==> config.mk <==
export PLATFORM = ihp-sg13g2
export DESIGN_NAME = menor_stream_flat
export DESIGN_NICKNAME = d
export VERILOG_FILES = /design/src/rtl/menor_stream_pkg.sv /design/src/rtl/menor_stream_if.sv /design/src/rtl/menor_stream_cmp.sv /design/src/rtl/menor_stream.sv /design/src/flat_wrapper.sv
export SDC_FILE = /design/constraint.sdc
export NUM_CORES = 1
export LEC_CHECK = 0
export BUFFER_PORTS_ARGS = -buffer_cell sg13g2_buf_2
export CORE_AREA = 20 20 83 86
export CTS_CLUSTER_DIAMETER = 30
export DETAILED_ROUTE_END_ITERATION = 8
export DIE_AREA = 0 0 103 106
export GPL_ROUTABILITY_DRIVEN = 0
export PLACE_DENSITY = 0.61
export SYNTH_ARGS = -nofsm -noshare
export SYNTH_HDL_FRONTEND = slang
export SYNTH_SLANG_ARGS = --single-unit
export TNS_END_PERCENT = 1
==> constraint.sdc <==
create_clock -name clk -period 3.23 [get_ports clk]
set_clock_uncertainty 0.15 [all_clocks]
set_input_delay 0.1615 -clock clk [delete_from_list [all_inputs] [get_ports clk]]
set_output_delay 0.1615 -clock clk [all_outputs]
set_load 0.02 [all_outputs]
==> src/rtl/menor_stream_pkg.sv <==
// Shared definitions for the menor_stream min-finder: default sizes and FSM state encoding.
package menor_stream_pkg;

  localparam int MENOR_WIDTH_DEF = 8;
  localparam int MENOR_N_DEF     = 4;

  typedef enum logic {
    S_COLLECT = 1'b0,
    S_HOLD    = 1'b1
  } state_t;

endpackage

==> src/rtl/menor_stream_if.sv <==
// Handshake bundle for menor_stream: sample input side and result output side.
// out_max exists only when MENOR_MAX_EN is defined.
interface menor_stream_if
  import menor_stream_pkg::*;
#(
  parameter int WIDTH = MENOR_WIDTH_DEF,
  parameter int N     = MENOR_N_DEF
);
  localparam int IDX_W = $clog2(N);

  logic             in_valid;
  logic             in_ready;
  logic [WIDTH-1:0] in_data;
  logic             out_valid;
  logic             out_ready;
  logic [WIDTH-1:0] out_min;
  logic [IDX_W-1:0] out_idx;
`ifdef MENOR_MAX_EN
  logic [WIDTH-1:0] out_max;
`endif

  // The min-finder block itself
  modport slave (
    input  in_valid, in_data, out_ready,
    output in_ready, out_valid, out_min, out_idx
`ifdef MENOR_MAX_EN
    , output out_max
`endif
  );

  // Producer/consumer side
  modport master (
    output in_valid, in_data, out_ready,
    input  in_ready, out_valid, out_min, out_idx
`ifdef MENOR_MAX_EN
    , input out_max
`endif
  );

endinterface

==> src/rtl/menor_stream_cmp.sv <==
// menor_cmp: combinational unsigned magnitude compare of two WIDTH-bit values.
module menor_cmp #(
  parameter int WIDTH = 8
) (
  input  logic [WIDTH-1:0] a,
  input  logic [WIDTH-1:0] b,
  output logic             lt,
  output logic             gt
);

  assign lt = (a < b);
  assign gt = (a > b);

endmodule

==> src/rtl/menor_stream.sv <==
// menor_stream: groups an input sample stream into frames of N and reports
// each frame's minimum and its first index. Build option MENOR_MAX_EN adds a
// parallel running maximum on out_max.
module menor_stream
  import menor_stream_pkg::*;
#(
  parameter int WIDTH = MENOR_WIDTH_DEF,
  parameter int N     = MENOR_N_DEF
) (
  input  logic           clk,
  input  logic           rst_n,
  menor_stream_if.slave  bus
);

  localparam int               IDX_W    = $clog2(N);
  localparam logic [IDX_W-1:0] CNT_LAST = IDX_W'(N - 1);
  localparam logic [IDX_W-1:0] CNT_ZERO = IDX_W'(0);
  localparam logic [IDX_W-1:0] CNT_ONE  = IDX_W'(1);

  state_t           state_r;
  state_t           state_nxt_s;
  logic [IDX_W-1:0] cnt_r;
  logic [WIDTH-1:0] min_r;
  logic [IDX_W-1:0] idx_r;
  logic             in_ready_s;
  logic             accept_s;
  logic             first_s;
  logic             min_lt_s;
  logic             min_gt_s;
  logic             unused_s;

  // Ready depends on state alone, so the producer never sees a combinational path.
  assign in_ready_s = (state_r == S_COLLECT);
  assign accept_s   = bus.in_valid && in_ready_s;
  assign first_s    = (cnt_r == CNT_ZERO);

  assign bus.in_ready  = in_ready_s;
  assign bus.out_valid = (state_r == S_HOLD);
  assign bus.out_min   = min_r;
  assign bus.out_idx   = idx_r;

  menor_cmp #(.WIDTH(WIDTH)) u_cmp_min (
    .a  (bus.in_data),
    .b  (min_r),
    .lt (min_lt_s),
    .gt (min_gt_s)
  );

`ifdef MENOR_MAX_EN
  logic [WIDTH-1:0] max_r;
  logic             max_lt_s;
  logic             max_gt_s;

  menor_cmp #(.WIDTH(WIDTH)) u_cmp_max (
    .a  (bus.in_data),
    .b  (max_r),
    .lt (max_lt_s),
    .gt (max_gt_s)
  );

  assign bus.out_max = max_r;
  assign unused_s    = min_gt_s ^ max_lt_s;

  // Running maximum: first sample of a frame loads, later samples replace only if strictly larger.
  always_ff @(posedge clk or negedge rst_n) begin
    if (!rst_n) begin
      max_r <= {WIDTH{1'b0}};
    end else if (accept_s) begin
      if (first_s || max_gt_s) begin
        max_r <= bus.in_data;
      end
    end
  end
`else
  assign unused_s = min_gt_s;
`endif

  // FSM next state: leave COLLECT on the last sample of a frame, leave HOLD on result handshake.
  always_comb begin
    state_nxt_s = state_r;
    case (state_r)
      S_COLLECT: begin
        if (bus.in_valid && (cnt_r == CNT_LAST)) begin
          state_nxt_s = S_HOLD;
        end else begin
          state_nxt_s = S_COLLECT;
        end
      end
      S_HOLD: begin
        if (bus.out_ready) begin
          state_nxt_s = S_COLLECT;
        end else begin
          state_nxt_s = S_HOLD;
        end
      end
      default: state_nxt_s = S_COLLECT;
    endcase
  end

  // FSM state register.
  always_ff @(posedge clk or negedge rst_n) begin
    if (!rst_n) begin
      state_r <= S_COLLECT;
    end else begin
      state_r <= state_nxt_s;
    end
  end

  // Frame position counter; advances only on accepted samples and wraps after the last one.
  always_ff @(posedge clk or negedge rst_n) begin
    if (!rst_n) begin
      cnt_r <= CNT_ZERO;
    end else if (accept_s) begin
      if (cnt_r == CNT_LAST) begin
        cnt_r <= CNT_ZERO;
      end else begin
        cnt_r <= cnt_r + CNT_ONE;
      end
    end
  end

  // Running minimum and its index; strict compare keeps the earliest index on ties.
  always_ff @(posedge clk or negedge rst_n) begin
    if (!rst_n) begin
      min_r <= {WIDTH{1'b0}};
      idx_r <= CNT_ZERO;
    end else if (accept_s) begin
      if (first_s) begin
        min_r <= bus.in_data;
        idx_r <= CNT_ZERO;
      end else if (min_lt_s) begin
        min_r <= bus.in_data;
        idx_r <= cnt_r;
      end
    end
  end

endmodule

==> src/flat_wrapper.sv <==
// flat-port wrapper written by rule: the top's interface ports become plain ports
module menor_stream_flat import menor_stream_pkg::*;
#(
  parameter int WIDTH = MENOR_WIDTH_DEF,
  parameter int N     = MENOR_N_DEF
)
  (clk, rst_n, bus_in_valid, bus_in_data, bus_out_ready, bus_in_ready, bus_out_valid, bus_out_min, bus_out_idx);
  menor_stream_if #(.WIDTH(WIDTH), .N(N)) bus_i ();
  input  logic clk;
  input  logic rst_n;
  input wire logic [$bits(bus_i.in_valid)-1:0] bus_in_valid;
  input wire logic [$bits(bus_i.in_data)-1:0] bus_in_data;
  input wire logic [$bits(bus_i.out_ready)-1:0] bus_out_ready;
  output wire logic [$bits(bus_i.in_ready)-1:0] bus_in_ready;
  output wire logic [$bits(bus_i.out_valid)-1:0] bus_out_valid;
  output wire logic [$bits(bus_i.out_min)-1:0] bus_out_min;
  output wire logic [$bits(bus_i.out_idx)-1:0] bus_out_idx;
  assign bus_i.in_valid = bus_in_valid;
  assign bus_i.in_data = bus_in_data;
  assign bus_i.out_ready = bus_out_ready;
  assign bus_in_ready = bus_i.in_ready;
  assign bus_out_valid = bus_i.out_valid;
  assign bus_out_min = bus_i.out_min;
  assign bus_out_idx = bus_i.out_idx;
  menor_stream #(.WIDTH(WIDTH), .N(N)) u_core (.clk(clk), .rst_n(rst_n), .bus(bus_i));
endmodule
# Word level (Yosys, flattened, before mapping)
# Index checks and enable logic that the tools add are counted.
[classes] add_sub_neg=1 magnitude_cmp=1 n_eq_ne=1 mux=8 n_bitwise=1 reduce_logical=5
[op_table] op="$mux 8" n=2
[op_table] op="$lt 8x8->1" n=1
[op_table] op="$mux 2" n=3
[op_table] op="$add 2x1->2 const B" n=1
[op_table] op="$eq 2x2->1 const B" n=1
[op_table] op="$logic_and 1x1->1" n=2
[op_table] op="$logic_not 2->1" n=1
[op_table] op="$mux 1" n=2
[op_table] op="$pmux 1 s2" n=1
[op_table] op="$reduce_and 2->1" n=1
[op_table] op="$reduce_bool 2->1" n=1
[op_table] op="$not 1->1" n=1
[totals] regBits=13 inputBits=12 output_inout_bits=12

# Depth between registers and ports, before layout
# Gate-level depths: netlist of the first run.
[depth] ltp_word=4 mapped_depth=6

# Cells and area by module
# Synthesis of the first run repeated with hierarchy kept, for this count alone.
[unflattened] cells_unflattened=73 area_unflattened_um2=1271.9
[by_module_without_submodules] mod="menor_stream" instances=1 cells_per_inst=38 area_per_inst_um2=947.1 seq_area_each_um2=636.9
[by_module_without_submodules] mod="menor_cmp" instances=1 cells_per_inst=35 area_per_inst_um2=324.7 seq_area_each_um2=0.0

# Worst setup path after synthesis of the first run
# Ideal clock, no wire load.
[synth_path] kind="flip-flop to flip-flop" from="register u_core.min_r[0] (netlist: u_core.bus.out_min[0])" to="register u_core.min_r[5] (netlist: u_core.bus.out_min[5])" setup_time_ns=0.122 t_arrival_ns=0.949 required_time_ns=2.958 slack_ns=2.009 stages_incl_launch_ff=7 path_buffers=1 path_cell_list="dfrbpq_1 -> nor2b_2 -> a221oi_1 -> a221oi_1 -> o21ai_1 -> buf_4 -> mux2_1"
[synth_via] elab_chain_len=3
[synth_rtl] element="start: declaration" line_no="menor_stream.sv:23" text="logic [WIDTH-1:0] min_r;"
[synth_rtl] element="start signal: assignment" line_no="menor_stream.sv:125" text="min_r <= {WIDTH{1'b0}};"
[synth_rtl] element="start signal: assignment" line_no="menor_stream.sv:129" text="min_r <= bus.in_data;"
[synth_rtl] element="start signal: assignment" line_no="menor_stream.sv:132" text="min_r <= bus.in_data;"
[synth_rtl] element="$lt 8x8->1" line_no="menor_stream_cmp.sv:11" text="assign lt = (a < b);"
[synth_rtl] element="$reduce_bool 2->1 (no source line)"
[synth_rtl] element="$reduce_and 2->1 (no source line)"
# No other way between the ends.
# A chain may end at the register's enable or synchronous reset.

# Worst setup path in the final report of the first run
[layout_path] from="register u_core.min_r[0] (netlist: u_core.bus.out_min[0])" to="register u_core.min_r[0] (netlist: u_core.bus.out_min[0])"
# The elaborated chain is that of the path after synthesis.

==> metrics.md, run 1 <==
| Metric | Value |
|---|---|
| Most frequent cells in the layout | buf_2 (26), dfrbpq_1 (13), inv_1 (8), mux2_1 (8), a21oi_1 (7) |
| Pins over their fanout limit | 0 |
| Metal2 Routed Length | 1.19 mm |
| First-pass GRT wire length | 3.66 mm |
| Placed inst area | 1440 um^2 |
| Setup Viol. Count Final | 0 |
| Area of the multi-input gates | 537 um^2 |
| Placement row count | 16 |
| Status | finished clean |
| Slew margin rel. | 76.1% |
| Post-synthesis area per instance | 17.6 um^2 |
| Worst-Margin Slew | 0.598 ns |
| Grt ovf | 0 |
| Cell area after synthesis | 1230 um^2 |
| Core ar. | 3770 um^2 |
| Routed Metal4 length | 31 um |
| Die height | 106 um |
| Fin nets | 111 |
| IO Count | 24 |
| DR WL/cell | 23.9 um |
| Max-cap check violation count | 0 |
| Synth top area share | 51.6% |
| PD cells | 465 nW/um^2 |
| R2r worst-path depth | 5 |
| # diodes | 0 |
| Reg area | 637 um^2 |
| # clock sinks | 13 |
| DR DRC count | 0 |
| DRT antenna net count | 0 |
| Clock tree buffer depth | 2 |
| R2r startpoint | u_core.bus.out_min[0] |
| Min-Delay Path Class | primary input to flip-flop |
| Port bufs | 23 |
| Max frequency | 628 MHz |
| Root buffer cell | buf_2 |
| RSZ-0062 raised after global routing | false |
| Reg2reg setup slack | 1.64 ns |
| Clock Latency Late Sink | 0.17 ns |
| GR Util All Layers | 3.17% |
| Synth area leader | dfrbpq_1 |
| Distinct cells, synth | 20 |
| Die Area | 10,900 um^2 |
| Post-layout min period | 1.59 ns |
| Die Width | 103 um |
| Initial core utilization | 32.7% |
| Vias in the first global route | 590 |
| Max VDD drop | 2.14 mV |
| WL Metal3 | 1.12 mm |
| Initial antenna violation count | 0 |
| Synth Register Bits | 13 |
| Hold endpoint | u_core.bus.out_min[7] |
| Crit path kind | flip-flop to flip-flop |
| Tcrit/Tclk final | 49.3% |
| First drt pass iteration count | 4 |
| Tap Count | 0 |
| CP Max Fanout | 8 |
| Data required, critical path | 3.14 ns |
| Clk slew on worst S/H paths | 0.07 ns |
| Setup total negative slack | 0 ns |
| Power Total | 690 uW |
| CTS buffer count | 3 |
| LEAKAGE | 147 nW |
| Layout area overhead | 20.3% |
| TritonCTS clock tree | done |
| Synth Net Count | 82 |
| Detailed Route Iter0 Violations | 18 |
| Via Count | 532 |
| Reg-to-Reg End | u_core.bus.out_min[0] |
| Half-perimeter wire length after placement | 1.95 mm |
| WHS Path Cells | 3 |
| Largest net degree at the start of global routing | 9 |
| Commonest non-fill, non-tap cell in the layout | buf_2 |
| Hold Fails Final Rpt | 0 |
| Worst EP arrival | 1.50 ns |
| WL final | 2.34 mm |
| Warnings, synthesis | 1 |
| Mapped Cells | 70 |
| Vias per cell | 5.43 |
| H-tree level count | 1 |
| Layout cell share with drive strength beyond 1 | 30.6% |
| Area contributors post-synth | dfrbpq_1 (52%), mux2_1 (12%), a21oi_1 (5.1%), nand2b_1 (3.7%), o21ai_1 (3.7%) |
| Final design area excluding fillers | 1480 um^2 |
| Final Slew Violations | 0 |
| Hold path startpoint | bus_in_data[7] |
| Register area share after synthesis | 51.6% |
| CP endpoint kind | flip-flop |
| Fill cell count | 255 |
| Critical Path Source Type | flip-flop |
routing by layer:
layer	track usage, %	up-vias	part of all wire (%)
Metal1	-	304	-
Metal2	7.17	224	51
Metal3	5.69	4	48
Metal4	0	0	1.3
Metal5	0	-	0
per-stage QoR:
step           cells  setup WS [ns]  hold slack, ns  util, %
2_1_floorplan     70           2.01          0.0934        -
3_3_place_gp      93           1.68           0.154     38.0
3_5_place_dp      93           1.65           0.154     38.0
4_1_cts           98           1.64          0.0177     39.3
5_1_grt           98           1.49          0.0226     39.3
6_report          98           1.64          0.0254     39.3
worst max path at each step:
stage,start,to,slack (ns)
2_1_floorplan,u_core.bus.out_min[0],u_core.bus.out_min[5],2.01
3_3_place_gp,bus_in_data[1],u_core.bus.out_idx[1],1.68
3_5_place_dp,bus_in_data[1],u_core.bus.out_idx[1],1.65
4_1_cts,u_core.bus.out_min[0],u_core.bus.out_min[6],1.64
5_1_grt,u_core.cnt_r[0],u_core.bus.out_min[6],1.49
6_report,u_core.bus.out_min[0],u_core.bus.out_min[0],1.64
cells by family (layout without fill, tap and decap cells):
group,Yosys count,count (layout),share of synthesized area (%)
simple gates,23,23,17.4
compound gates,15,15,12.1
flops,13,13,51.6
xor+xnor,2,2,2.35
mux,8,8,11.8
buf+inv,9,37,4.85
synth_stat cells:
cell type and number:
dfrbpq_1 13, nand2b_1 5, nand3_1 3, nor2b_2 2, inv_2 1, nand3b_1 1
o21ai_1 5, nand4_1 1, a22oi_1 1, inv_1 7, xor2_1 1, a21oi_1 7
a221oi_1 2, xnor2_1 1, or3_2 1, nand2_1 4, buf_4 1, nor2b_1 3
mux2_1 8, nor2_1 3
area by class of cell:
cell class / instances / share of cell area, %
clock inverters: 1 / 0.367
inverters: 8 / 3.06
clock buffers: 3 / 1.83
repair buffers: 25 / 15.6
multi-input cells: 48 / 36.2
flip-flops and latches: 13 / 42.9
where the power goes:
part           switching, mW  internal, mW  total [mW]
Clock                 0.0324        0.0196      0.0521
Combinational          0.127         0.137       0.264
Sequential            0.0445         0.329       0.373
sequential cells by signal, indices dropped and copies added, names as in the netlist:
name                  count
u_core.bus.out_min        8
u_core.bus.out_valid      1
u_core.cnt_r              2
u_core.bus.out_idx        2
repair_timing:
| item | in CTS | in global routing |
|---|---|---|
| resized for setup | 0 | 0 |
| hold buffers | 1 | 0 |
| hold endpoints to repair | 1 | 0 |
| endpoints found under the setup margin | 0 | 0 |
| setup buffers | 0 | 0 |
worst max-delay path: stages (launching register included):
cell and delay (ns):
dfrbpq_1 0.21, nor2b_2 0.10, a221oi_1 0.13, a221oi_1 0.12
o21ai_1 0.51, mux2_1 0.27
Power figures use the tool's default switching activity.
==> inputs of run 2 (changes only) <==
==> constraint.sdc (replaced) <==
create_clock -name clk -period 1.54 [get_ports clk]
set_clock_uncertainty 0.15 [all_clocks]
set_input_delay 0.077 -clock clk [delete_from_list [all_inputs] [get_ports clk]]
set_output_delay 0.077 -clock clk [all_outputs]
set_load 0.02 [all_outputs]
==> metrics.md, run 2 (synthesized netlist as in run 1, its figures left out) <==
| Metric | Value |
|---|---|
| Status | finished clean |
| Worst slack at placement | 0.177 ns (-1.47 ns) |
| Die Area | 10,900 um^2 (unchanged) |
| Final design area excluding fillers | 1630 um^2 (+9.8%) |
| Cell family with the largest share of critical-path delay | buffers and inverters |
| Setup total negative slack | 0 ns (unchanged) |
| IO Count | 24 (unchanged) |
| Final Slew Violations | 0 (unchanged) |
| Reg2reg setup slack | 0.18 ns (-1.46 ns) |
| Setup Viol. Count Final | 0 (unchanged) |
| Initial antenna violation count | 0 (unchanged) |
| RSZ-0062 raised after global routing | false |
| Power Total | 1.48 mW (+110%) |
| H-tree level count | 1 (unchanged) |
| GR Util All Layers | 3.38% (+0.21 points) |
| Hold path startpoint | bus_in_valid |
| R2r worst-path depth | 6 (+1) |
| First drt pass iteration count | 4 (unchanged) |
| Vias per cell | 5.34 (-1.6%) |
| Crit path buffers/inverters | 4 (+4) |
| Layout cell share with drive strength beyond 1 | 27.8% (-2.8 points) |
| Data required, critical path | 1.46 ns (-1.68 ns) |
| Max reg flops | 8 (unchanged) |
| Power Internal | 1.03 mW (+110%) |
| Max-cap check violation count | 0 (unchanged) |
| Root buffer cell | buf_2 |
| Tcrit/Tclk final | 93.5% |
| Part of the power in combinational logic | 38.9% (+0.6 points) |
| Worst-Margin Slew | 0.241 ns (-0.358 ns) |
| Layout area overhead | 32.1% |
| Die height | 106 um (unchanged) |
| Clock Power Share | 7.5% (about the same) |
| Via Count | 577 (+8.5%) |
| Hold Fails Final Rpt | 0 (unchanged) |
| Detailed Route Iter0 Violations | 42 (+24) |
| Crit path kind | primary input to flip-flop |
| Initial core utilization | 32.7% (unchanged) |
| Reg-to-Reg End | u_core.bus.out_min[6] |
| Pins over their fanout limit | 0 (unchanged) |
| Placement row count | 16 (unchanged) |
| Tap Count | 0 (unchanged) |
| Post-layout min period | 1.44 ns |
| Post-CTS setup buffer count | 0 (unchanged) |
| Worst path slowest cell | dlygate4sd3_1 |
| Clock Latency Late Sink | 0.17 ns (about the same) |
| CP Max Fanout | 5 (-3) |
| LEAKAGE | 142 nW (-3.3%) |
| WL final | 2.58 mm (+10%) |
| Flop pwr share | 53.5% (-0.6 points) |
| Crit path cell chain | dlygate4sd3_1 > buf_2 > inv_1 > a221oi_1 > a221oi_1 > o21ai_1 > buf_1 > mux2_1 |
| CTS resizes | 0 (unchanged) |
| Core ar. | 3770 um^2 (unchanged) |
| Min-Delay Path Class | primary input to flip-flop |
| R2r startpoint | u_core.bus.out_min[3] |
| Half-perimeter wire length after placement | 2.06 mm (+5.7%) |
| Die Width | 103 um (unchanged) |
| Largest net degree at the start of global routing | 9 (unchanged) |
| Placed inst area | 1450 um^2 (+1.0%) |
| Critical Path Source Type | primary input |
| Fin util | 43.2% (+3.8 points) |
| Cell repeated most along the worst path | a221oi_1 |
| DR WL/cell | 23.8 um (-0.10%) |
| Clock tree buffer depth | 2 (unchanged) |
| CTS buffer count | 3 (unchanged) |
| Max incr delay on CP | 0.35 ns (-0.16 ns) |
| Commonest non-fill, non-tap cell in the layout | buf_2 |
| Port bufs | 23 (unchanged) |
| Max VDD drop | 5.30 mV (+150%) |
| Placed Cells | 95 (+2.2%) |
| Max frequency | 694 MHz |
| Non-Filler Instances | 108 (+10%) |
| Fin nets | 121 (+9.0%) |
| # clock sinks | 13 (unchanged) |
| First-pass GRT wire length | 3.97 mm (+8.5%) |
| Final hold slack | 0.00482 ns (-0.0206 ns) |
| Hold endpoint | u_core.cnt_r[0] |
| WHS Path Cells | 3 (unchanged) |
| Slew margin rel. | 90.4% (+14 points) |
| Psw | 446 uW (+120%) |
| Vias in the first global route | 625 (+5.9%) |
| PD cells | 906 nW/um^2 (+95%) |
| Most frequent cells in the layout | buf_2 (26), dfrbpq_1 (13), dlygate4sd3_1 (9), inv_1 (8), mux2_1 (8) |
| Final worst-path setup slack | 0.0997 ns (-1.54 ns) |
| Sw Ratio | 30.2% (+0.57 points) |
| Worst EP arrival | 1.36 ns (-0.14 ns) |
| DR DRC count | 0 (unchanged) |
| DRT antenna net count | 0 (unchanged) |
| # diodes | 0 (unchanged) |
| TritonCTS clock tree | done |
| Grt ovf | 0 (unchanged) |
| Clk slew on worst S/H paths | 0.08 ns (about the same) |
| CP endpoint kind | flip-flop |
## run 2: cell count changes in the layout (fill, tap and decap cells not counted), sizes merged
cell | previous run | this run
buf | 27 | 29
dlygate4sd3 | 1 | 9
## run 2: repair_timing
item | in CTS | in global routing
hold endpoints to repair | 13 | 0
endpoints found under the setup margin | 0 | 0
hold buffers | 9 | 0
## run 2: worst max-delay path by stage
stage | start | end | depth (start not counted)
2_1_floorplan | u_core.bus.out_min[0] | u_core.bus.out_min[5] | 6
3_3_place_gp | u_core.bus.out_min[3] | u_core.bus.out_idx[0] | 6
3_5_place_dp | u_core.bus.out_min[3] | u_core.bus.out_idx[1] | 6
4_1_cts | bus_in_data[0] | u_core.bus.out_min[6] | 8
5_1_grt | bus_in_data[0] | u_core.bus.out_min[6] | 8
6_report | bus_in_data[1] | u_core.bus.out_min[6] | 8
## run 2: tightest hold or removal path: cells and delay by family
family	cells	cell delay (ns)
and+or+nand+nor	1	0.11
xor gates and xnor gates	1	0.06
buffers and inverters	1	0.06
## run 2: per-layer routing
layer   share of wire (%)  vias up  wire [um]  track usage [%]
Metal2                 56      248       1440             8.23
Metal5                  0        -          0                0
Metal1                  -      324          -                -
Metal4               0.39        0         10                0
Metal3                 44        5       1120             5.66
## run 2: layout make-up
| type | instances | area [um^2] |
|---|---|---|
| Clock inverter | 1 | 5.44 |
| Fill cell | 244 | 2140 |
| Inverter | 8 | 45.4 |
| Sequential cell | 13 | 637 |
| Multi-Input combinational cell | 48 | 537 |
| Timing Repair Buffer | 35 | 377 |
| Clock buffer | 3 | 27.2 |
## run 2: power by group through the flow
stage	Sequential [mW]	Clock [mW]	Combinational, mW
after floorplan	0.855	0	0.312
after global placement	0.795	0	0.565
after detailed placement	0.802	0	0.572
after CTS	0.794	0.116	0.586
after global routing	0.810	0.126	0.625
final	0.790	0.111	0.575
==> inputs of run 3 (changes only) <==
--- a/config.mk
+++ b/config.mk
@@ -6,12 +6,14 @@
 export NUM_CORES = 1
 export LEC_CHECK = 0
 export BUFFER_PORTS_ARGS = -buffer_cell sg13g2_buf_2
+export CELL_PAD_IN_SITES_DETAIL_PLACEMENT = 1
+export CELL_PAD_IN_SITES_GLOBAL_PLACEMENT = 1
 export CORE_AREA = 20 20 83 86
 export CTS_CLUSTER_DIAMETER = 30
 export DETAILED_ROUTE_END_ITERATION = 8
 export DIE_AREA = 0 0 103 106
 export GPL_ROUTABILITY_DRIVEN = 0
-export PLACE_DENSITY = 0.61
+export PLACE_DENSITY = 0.73
 export SYNTH_ARGS = -nofsm -noshare
 export SYNTH_HDL_FRONTEND = slang
 export SYNTH_SLANG_ARGS = --single-unit
==> metrics.md, run 3 (synthesized netlist as in run 1, its figures left out) <==
| Metric | Value |
|---|---|
| R2r startpoint | u_core.bus.out_min[0] |
| Clock Latency Late Sink | 0.17 ns (about the same) |
| Post-layout min period | 1.43 ns (-0.0135 ns) |
| First drt pass iteration count | 3 (-1) |
| Placed Cells | 95 (unchanged) |
| Layout area overhead | 32.1% (unchanged) |
| TritonCTS clock tree | done |
| Pins over their fanout limit | 0 (unchanged) |
| Non-Filler Instances | 108 (unchanged) |
| DRT antenna net count | 0 (unchanged) |
| Clock Power Share | 7.5% (about the same) |
| Crit path kind | primary input to flip-flop |
| Metal4 track demand over resource | 0% (unchanged) |
| Layout cell share with drive strength beyond 1 | 27.8% (unchanged) |
| Grt Metal3 use | 5.20% (-0.46 points) |
| Top Usage Layer GRT | Metal2 |
| Initial antenna violation count | 0 (unchanged) |
| Fin nets | 121 (unchanged) |
| DR WL/cell | 23.5 um (-1.5%) |
| WHS Path Cells | 3 (unchanged) |
| Min-Delay Path Class | primary input to flip-flop |
| RSZ-0062 raised after global routing | false |
| PD cells | 902 nW/um^2 (-0.52%) |
| Max frequency | 701 MHz (+0.95%) |
| Max VDD drop | 2.54 mV (-52%) |
| CP Max Fanout | 5 (unchanged) |
| Die height | 106 um (unchanged) |
| Reg area | 637 um^2 (unchanged) |
| Max-cap check violation count | 0 (unchanged) |
| # clock sinks | 13 (unchanged) |
| Worst EP arrival | 1.34 ns (-0.02 ns) |
| Status | finished clean |
| WL final | 2.54 mm (-1.5%) |
| Setup total negative slack | 0 ns (unchanged) |
| Setup Viol. Count Final | 0 (unchanged) |
| Most frequent cells in the layout | buf_2 (26), dfrbpq_1 (13), dlygate4sd3_1 (9), inv_1 (8), mux2_1 (8) |
| First-pass GRT wire length | 4.02 mm (+1.3%) |
| Core ar. | 3770 um^2 (unchanged) |
| Tap Count | 0 (unchanged) |
| Die Width | 103 um (unchanged) |
| Via Count | 601 (+4.2%) |
| Psw | 438 uW (-1.8%) |
| Flop pwr share | 53.4% (about the same) |
| Reg2reg setup slack | 0.18 ns (about the same) |
| Metal2 Routed Length | 1.43 mm (-0.90%) |
| Initial core utilization | 32.7% (unchanged) |
| CP endpoint kind | flip-flop |
| Clk slew on worst S/H paths | 0.07 ns (about the same) |
| LEAKAGE | 133 nW (-6.4%) |
| CTS resizes | 0 (unchanged) |
| WL Metal3 | 1.10 mm (-2.2%) |
| Root buffer cell | buf_2 |
| Worst Setup SP | bus_in_data[0] |
| Sw Ratio | 29.8% (-0.38 points) |
| Largest net degree at the start of global routing | 9 (unchanged) |
| Slew margin rel. | 91.1% (+0.68 points) |
| CTS buffer count | 3 (unchanged) |
| Die Area | 10,900 um^2 (unchanged) |
| Hold endpoint | u_core.cnt_r[0] |
| Vias in the first global route | 664 (+6.2%) |
| R2r worst-path depth | 6 (unchanged) |
| Metal2 Track Usage GR | 8.78% (+0.55 points) |
| Hold path startpoint | bus_in_valid |
| Data required, critical path | 1.45 ns (about the same) |
| Port bufs | 23 (unchanged) |
| Critical Path Source Type | primary input |
| Grt ovf | 0 (unchanged) |
| Commonest non-fill, non-tap cell in the layout | buf_2 |
| Placement row count | 16 (unchanged) |
| Detailed Route Iter0 Violations | 19 (-55%) |
| Post-CTS Hold Fix Bufs | 9 (unchanged) |
| # diodes | 0 (unchanged) |
| Routed Metal4 length | 11 um (+10%) |
| Reg-to-Reg End | u_core.bus.out_idx[0] |
| H-tree level count | 1 (unchanged) |
| Tcrit/Tclk final | 92.6% (-0.88 points) |
| GR Util All Layers | 3.36% (-0.019 points) |
| IO Count | 24 (unchanged) |
| Fill cell count | 270 (+11%) |
| Vias per cell | 5.56 (+4.2%) |
| Worst-Margin Slew | 0.224 ns (-0.0171 ns) |
| Half-perimeter wire length after placement | 2.15 mm (+4.0%) |
| Hold Fails Final Rpt | 0 (unchanged) |
| Power Internal | 1.03 mW (about the same) |
| Post-CTS setup buffer count | 0 (unchanged) |
| DR DRC count | 0 (unchanged) |
| Area of the multi-input gates | 537 um^2 (unchanged) |
| Part of the power in combinational logic | 39.1% (+0.2 points) |
| Max reg flops | 8 (unchanged) |
| Final Slew Violations | 0 (unchanged) |
| Clock tree buffer depth | 2 (unchanged) |
[run 3: cell counts in the layout (fill, tap and decap cells not counted)]
No cell type changed its count.
[run 3: power groups by stage]
stage | sequential, mW | clock [mW] | combinational, mW
final | 0.784 | 0.110 | 0.574
after global routing | 0.802 | 0.124 | 0.627
after CTS | 0.789 | 0.113 | 0.588
after detailed placement | 0.797 | 0 | 0.573
after global placement | 0.792 | 0 | 0.562
after floorplan | 0.855 | 0 | 0.312
[run 3: final cells by class]
class / count / share of cell area (%)
repair buffers: 35 / 23.2
clock buffers: 3 / 1.67
flip-flops and latches: 13 / 39.1
multi-input cells: 48 / 33.0
inverters: 8 / 2.78
clock inverters: 1 / 0.334
[run 3: worst max-delay path by stage]
stage,to,depth (start not counted)
5_1_grt,u_core.bus.out_min[1],8
2_1_floorplan,u_core.bus.out_min[5],6
4_1_cts,u_core.bus.out_idx[0],8
3_5_place_dp,u_core.bus.out_idx[0],6
3_3_place_gp,u_core.bus.out_min[2],6
6_report,u_core.bus.out_idx[0],8
[run 3: critical path, cell delays in order]
cell and delay, ns:
dlygate4sd3_1 0.36, buf_2 0.08, nor2b_2 0.08, o21ai_1 0.10, a221oi_1 0.21, o21ai_1 0.12
buf_1 0.15, mux2_1 0.16
[run 3: per-stage QoR]
| step | utilization, % | hold WS [ns] | cell area (um^2) | worst slack [ns] | power, mW |
|---|---|---|---|---|---|
| 2_1_floorplan | - | 0.00888 | 1230 | 0.319 | 1.17 |
| 3_3_place_gp | 38.4 | 0.0688 | 1450 | 0.245 | 1.35 |
| 3_5_place_dp | 38.4 | 0.0751 | 1450 | 0.184 | 1.37 |
| 4_1_cts | 43.2 | 0.0120 | 1630 | 0.0945 | 1.49 |
| 5_1_grt | 43.2 | 0.00900 | 1630 | 0.0313 | 1.55 |
| 6_report | 43.2 | 0.0145 | 1630 | 0.113 | 1.47 |
[run 3: per-layer routing]
layer   vias up  part of all wire [%]
Metal1      325                     -
Metal2      274                    56
Metal3        2                    43
Metal4        0                  0.43
Metal5        -                     0
